File: config.mk
export PLATFORM = ihp-sg13g2
export DESIGN_NAME = instr_fetch_unit
export DESIGN_NICKNAME = d
export VERILOG_FILES = /design/src/rtl/instr_fetch_unit.sv
export SDC_FILE = /design/constraint.sdc
export NUM_CORES = 1
export LEC_CHECK = 0
export ABC_AREA = 1
export BUFFER_PORTS_ARGS = -buffer_cell sg13g2_buf_2
export CORE_AREA = 18 18 159 162
export CTS_BUF_LIST = sg13g2_buf_4 sg13g2_buf_8
export CTS_CLUSTER_SIZE = 6
export DETAILED_ROUTE_END_ITERATION = 10
export DIE_AREA = 0 0 177 180
export PLACE_DENSITY = 0.75
export SLEW_MARGIN = 0
export SYNTH_ARGS = -nofsm -noshare
export SYNTH_HDL_FRONTEND = slang
export SYNTH_SLANG_ARGS = --single-unit
File: constraint.sdc
create_clock -name clk -period 1.37 [get_ports clk]
set_input_delay 0.3425 -clock clk [delete_from_list [all_inputs] [get_ports clk]]
set_output_delay 0.3425 -clock clk [all_outputs]
set_load 0.02 [all_outputs]
File: src/rtl/instr_fetch_unit.sv
// rtl/instr_fetch_unit.sv - instruction fetch stage with prefetch buffer
// Optional fetch performance counter enabled by defining IFU_PERF_CNT_EN.
module instr_fetch_unit #(
   parameter int          ADDR_W   = 9,
   parameter int          DEPTH    = 2,
   parameter int unsigned RESET_PC = 0
) (
   input  logic              clk,
   input  logic              Reset,
   input  logic              Stop,
   output logic [ADDR_W-1:0] mem_addr,
   output logic              mem_read,
   input  logic [31:0]       mem_rdata,
   input  logic              mem_ready,
   output logic [31:0]       ir,
   output logic [ADDR_W-1:0] ir_pc,
   output logic              ir_valid,
   input  logic              ir_ack,
   input  logic              pc_load,
   input  logic [ADDR_W-1:0] pc_load_value,
   output logic              halted,
   output logic [31:0]       fetch_count
);

   localparam int PTR_W = (DEPTH > 1) ? $clog2(DEPTH) : 1;
   localparam int CNT_W = PTR_W + 1;
   localparam logic [ADDR_W-1:0] PC_INIT = ADDR_W'(RESET_PC);
   localparam logic [CNT_W-1:0]  CNT_MAX = CNT_W'(DEPTH);

   typedef enum logic [1:0] {IDLE, REQ, FLUSH} state_t;

   state_t            state, state_nxt;
   logic [ADDR_W-1:0] fetch_pc;
   logic [ADDR_W-1:0] flush_addr;
   logic [PTR_W-1:0]  head, tail;
   logic [CNT_W-1:0]  count, count_post;
   logic [31:0]       buf_data [DEPTH];
   logic [ADDR_W-1:0] buf_pc   [DEPTH];
   logic              push, pop;

   // A redirect discards both the completing word and any pop in that cycle.
   assign push       = (state == REQ) && mem_ready && !pc_load;
   assign pop        = ir_ack && (count != '0) && !pc_load;
   assign count_post = count + CNT_W'(push) - CNT_W'(pop);

   always_ff @(posedge clk) begin
      if (Reset) state <= IDLE;
      else       state <= state_nxt;
   end

   always_comb begin
      state_nxt = state;
      case (state)
         IDLE: begin
            if (!pc_load && (count < CNT_MAX) && !Stop) state_nxt = REQ;
         end
         REQ: begin
            if (pc_load)        state_nxt = mem_ready ? IDLE : FLUSH;
            else if (mem_ready) state_nxt = ((count_post < CNT_MAX) && !Stop) ? REQ : IDLE;
         end
         FLUSH: begin
            if (mem_ready) state_nxt = IDLE;
         end
         default: state_nxt = IDLE;
      endcase
   end

   always_comb begin
      mem_read = (state != IDLE);
      mem_addr = (state == FLUSH) ? flush_addr : fetch_pc;
      halted   = Stop && (state == IDLE);
   end

   always_ff @(posedge clk) begin
      if (Reset) begin
         fetch_pc   <= PC_INIT;
         flush_addr <= PC_INIT;
         head       <= '0;
         tail       <= '0;
         count      <= '0;
      end else if (pc_load) begin
         fetch_pc <= pc_load_value;
         head     <= '0;
         tail     <= '0;
         count    <= '0;
         // Only an abort from REQ captures the address still on the bus.
         if (state == REQ) flush_addr <= fetch_pc;
      end else begin
         if (push) begin
            tail     <= tail + PTR_W'(1);
            fetch_pc <= fetch_pc + ADDR_W'(1);
         end
         if (pop) head <= head + PTR_W'(1);
         count <= count_post;
      end
   end

   always_ff @(posedge clk) begin
      if (push) begin
         buf_data[tail] <= mem_rdata;
         buf_pc[tail]   <= fetch_pc;
      end
   end

   assign ir_valid = (count != '0);
   assign ir       = ir_valid ? buf_data[head] : 32'd0;
   assign ir_pc    = ir_valid ? buf_pc[head] : '0;

`ifdef IFU_PERF_CNT_EN
   logic [31:0] perf_q;

   always_ff @(posedge clk) begin
      if (Reset)                       perf_q <= '0;
      else if (push && (perf_q != '1)) perf_q <= perf_q + 32'd1;
   end

   assign fetch_count = perf_q;
`else
   assign fetch_count = 32'd0;
`endif

endmodule

==> flow_summary_export.csv <==
group,metric,value,unit
status,status,"finished, violations left",
status,failed_checks,"max-fanout violations",
finish,n_antenna_cell,0,
clock_network,cts_htree_levels,4,
setup_path,reg2reg_from,"state[0]",
detailed_routing,wl_metal2,10600,um
grt,gr-total-overflow,0,
synth,yosysSeqAreaShare,0.536,
power_and_ir_drop,power_density,645,mW/mm^2
synth,netlist_area,0.00978,sq mm
detailed_routing,wl_metal4,281,um
detailed_routing,vias,4537,
setup_path,crit_chain,"inv_2 > buf_8 > buf_1 > o21ai_1 > a21oi_2 > buf_2",
clock_network,clock-sinks,107,
setup_path,cp_slowest_cell,"dfrbpq_1",
synth,netlist_instances,646,
detailed_routing,wl_per_cell,20.6,um
detailed_routing,drt_pass1_iterations,4,
timing,fmax,0.765,GHz
grt,track_usage,0.0787,
die,start_util,0.497,
synth,synth_seq_cells,107,
power_and_ir_drop,p_sw,1.52,mW
setup_path,slowest_delay,0.18,ns
worst_hold_path,whs_path_depth,2,
timing,rsz0062_at_grt,"yes",
worst_hold_path,hold_path.startpoint,"Reset",
detailed_routing,highest_layer,"Metal4",
grt,first_global_vias,4688,
synth,synth_top_cell_by_area,"dfrbpq_1",
clock_network,clk_pin_slew,0.03,ns
worst_hold_path,hold_end,"state[1]",
placement,dp_hpwl,15000,um
detailed_routing,drc,0,
worst_hold_path,hold_path.class,"in -> reg",
grt,grt_max_degree,17,
die,fp.dieW,177,um
setup_path,path_max_fanout,8,
grt,antenna_found_initial,0,
finish,layout-drive-gt1-share,0.201,
finish,finalNonFillerCells,910,
setup_path,ff2ff_path_depth,11,
clock_network,clk_latency,0.23,ns
timing,period_needed,1.31,ns
timing,finClkSkew,0.00408,ns
power_and_ir_drop,static-leakage-power,526,nW
timing,drv_fanout,1,
synth,post_synth_num_cell_types,28,
power_and_ir_drop,clock_power_share,0.207,
die,core,0.0197,sq mm
die,std_cell_rows,37,
timing,fin_ws,0.0629,ns
timing,slew_violations,0,
clock_network,cts.path.max_buffers,2,
setup_path,end_kind,"primary output",
power_and_ir_drop,comb_power_share,0.115,
setup_path,cp.arrival,0.96,ns
die,pin_count,132,
die,fp.dieH,180,um
power_and_ir_drop,seqPwrFrac,0.678,
detailed_routing,wl_metal3,7850,um
die,nWellTaps,0,
detailed_routing,wl,18700,um
setup_path,required,1.03,ns
clock_network,cts_root_buf,"buf_8",
power_and_ir_drop,swShare,0.191,
clock_network,cts_buffers,17,
detailed_routing,viasPerCell,4.99,
timing,setup_violations,0,
synth,ys_top_cells_by_area,"dfrbpq_1 54%, a21oi_1 10%, o21ai_1 8.7%",
timing,hold_violations,0,
power_and_ir_drop,cell_internal_pwr,6.43,mW
synth,ys_warn_count,1,
setup_path,critPathLaunchType,"flop",
placement,routabilityCongestion,0.510,
grt,grt_pass1_wl,29400,um
timing,worst_pin_slew,0.175,ns
finish,fin_nets,954,
timing,max_slew_margin,0.930,
setup_path,criticalPathCategory,"reg -> out",
detailed_routing,drtIter0Drc,179,
synth,syn_area_per_cell,15.1,sq um
die,die_area,0.0319,sq mm
synth,ys.flop_type,"dfrbpq_1",
detailed_routing,drtAntennaViolNets,0,
setup_path,r2r-end,"state[0]",
clock_network,cts_tree,"done",
timing,fin_crit_sh,0.954,
flow_run,maxCapViolCount,0,
setup_path,r2r_setup_slack,0.24,ns
placement,dp_cells,882,
placement,portBuffers,99,
synth,synth_top_area_frac,0.536,
placement,dp_worst_setup_slack,0.0425,ns
power_and_ir_drop,ir_drop,15500,uV
finish,area_growth,26.1,%
==> layout by cell type, fill, tap and decap left out, types with 9 or more instances in the layout <==
cell,n
buf_8,29
nand2_1,53
a21oi_1,104
buf_2,110
o21ai_1,94
tiehi,107
dfrbpq_1,104
buf_1,45
nand3_1,9
inv_1,94
a21oi_2,9
tielo,32
nor2_1,62
==> state kept, by name (all words and copies together), names as in the netlist, named ones only <==
signal      count
state           2
buf_data       64
count           2
head            1
fetch_pc        9
tail            1
flush_addr      9
buf_pc         18
==> layout make-up <==
cell class / instances / area (sq um)
clock buffer: 17 / 401
clock inverter: 5 / 27.2
fill: 1053 / 7340
inverter: 97 / 550
multi-input combinational: 368 / 3260
sequential: 107 / 5250
tie: 139 / 1010
timing repair buffer: 177 / 1850
==> worst max-delay path, delay by kind of cell (launching register included) <==
| family | cells | cell delay [ns] |
|---|---|---|
| AOI/OAI and AO/OA | 2 | 0.21 |
| buffers and inverters | 4 | 0.35 |
| DFF | 1 | 0.18 |
==> Yosys cell counts, types with 3 or more instances <==
library cell	n
buf_1	49
a21oi_1	111
nor2_1	63
buf_4	9
buf_2	3
inv_2	4
inv_1	92
nor3_1	7
o21ai_1	94
dfrbpq_1	107
a22oi_1	7
nand2_2	6
buf_8	11
nand2_1	54
nor2_2	4
nand3_1	9
==> worst max-delay path by stage <==
stage / slack [ns] / cells after the start / end
2_1_floorplan: 0.21 / 10 / buf_pc[0][4]
3_3_place_gp: 0.1 / 8 / buf_data[0][19]
3_5_place_dp: 0.04 / 8 / buf_data[0][8]
4_1_cts: 0.008 / 7 / ir_pc[0]
5_1_grt: -0.03 / 6 / ir[0]
6_report: 0.06 / 6 / ir[0]
==> routing by layer <==
metal	vias up	GRT usage
Metal3	56	0.122
Metal5	-	0
Metal1	2519	-
Metal2	1962	0.201
Metal4	0	0
==> what timing repair did <==
| action | CTS | global route |
|---|---|---|
| gates resized for setup | 22 | 31 |
| hold buffers | 0 | 0 |
| setup endpoints to repair | 45 | 45 |
| hold endpoints to repair | 0 | 0 |
| pin swaps | 0 | 1 |
| setup buffers | 1 | 5 |
==> through the flow <==
step	setup TNS, ns	power [mW]	hold WS, ns	area (sq um)	utilization
finish	0	7.95	0.251	12300	0.627
global route	-0.0355	8.31	0.231	12300	0.627
CTS	0	7.96	0.223	12000	0.612
detailed placement	0	6.30	0.281	11500	0.586
global placement	0	6.23	0.277	11500	0.586
floorplan	0	6.02	0.267	10800	-
==> power groups by stage <==
stage	clock network (mW)	registers, mW	logic, mW
after detailed placement	0	5.44	0.860
after CTS	1.70	5.40	0.872
after global routing	1.82	5.45	1.05
final	1.65	5.39	0.913
after floorplan	0	5.35	0.675
after global placement	0	5.41	0.814
==> kinds of logic (layout without fill, tap and decap cells) <==
family / after synthesis / after routing / synth area share
AOI/OAI and AO/OA: 215 / 215 / 0.202
buffers and inverters: 169 / 296 / 0.134
and+or+nand+nor: 149 / 149 / 0.120
DFF: 107 / 107 / 0.536
xor gates and xnor gates: 4 / 4 / 0.00594
other: 2 / 139 / 0.00148
No activity file was read; power rests on OpenSTA's default activity.
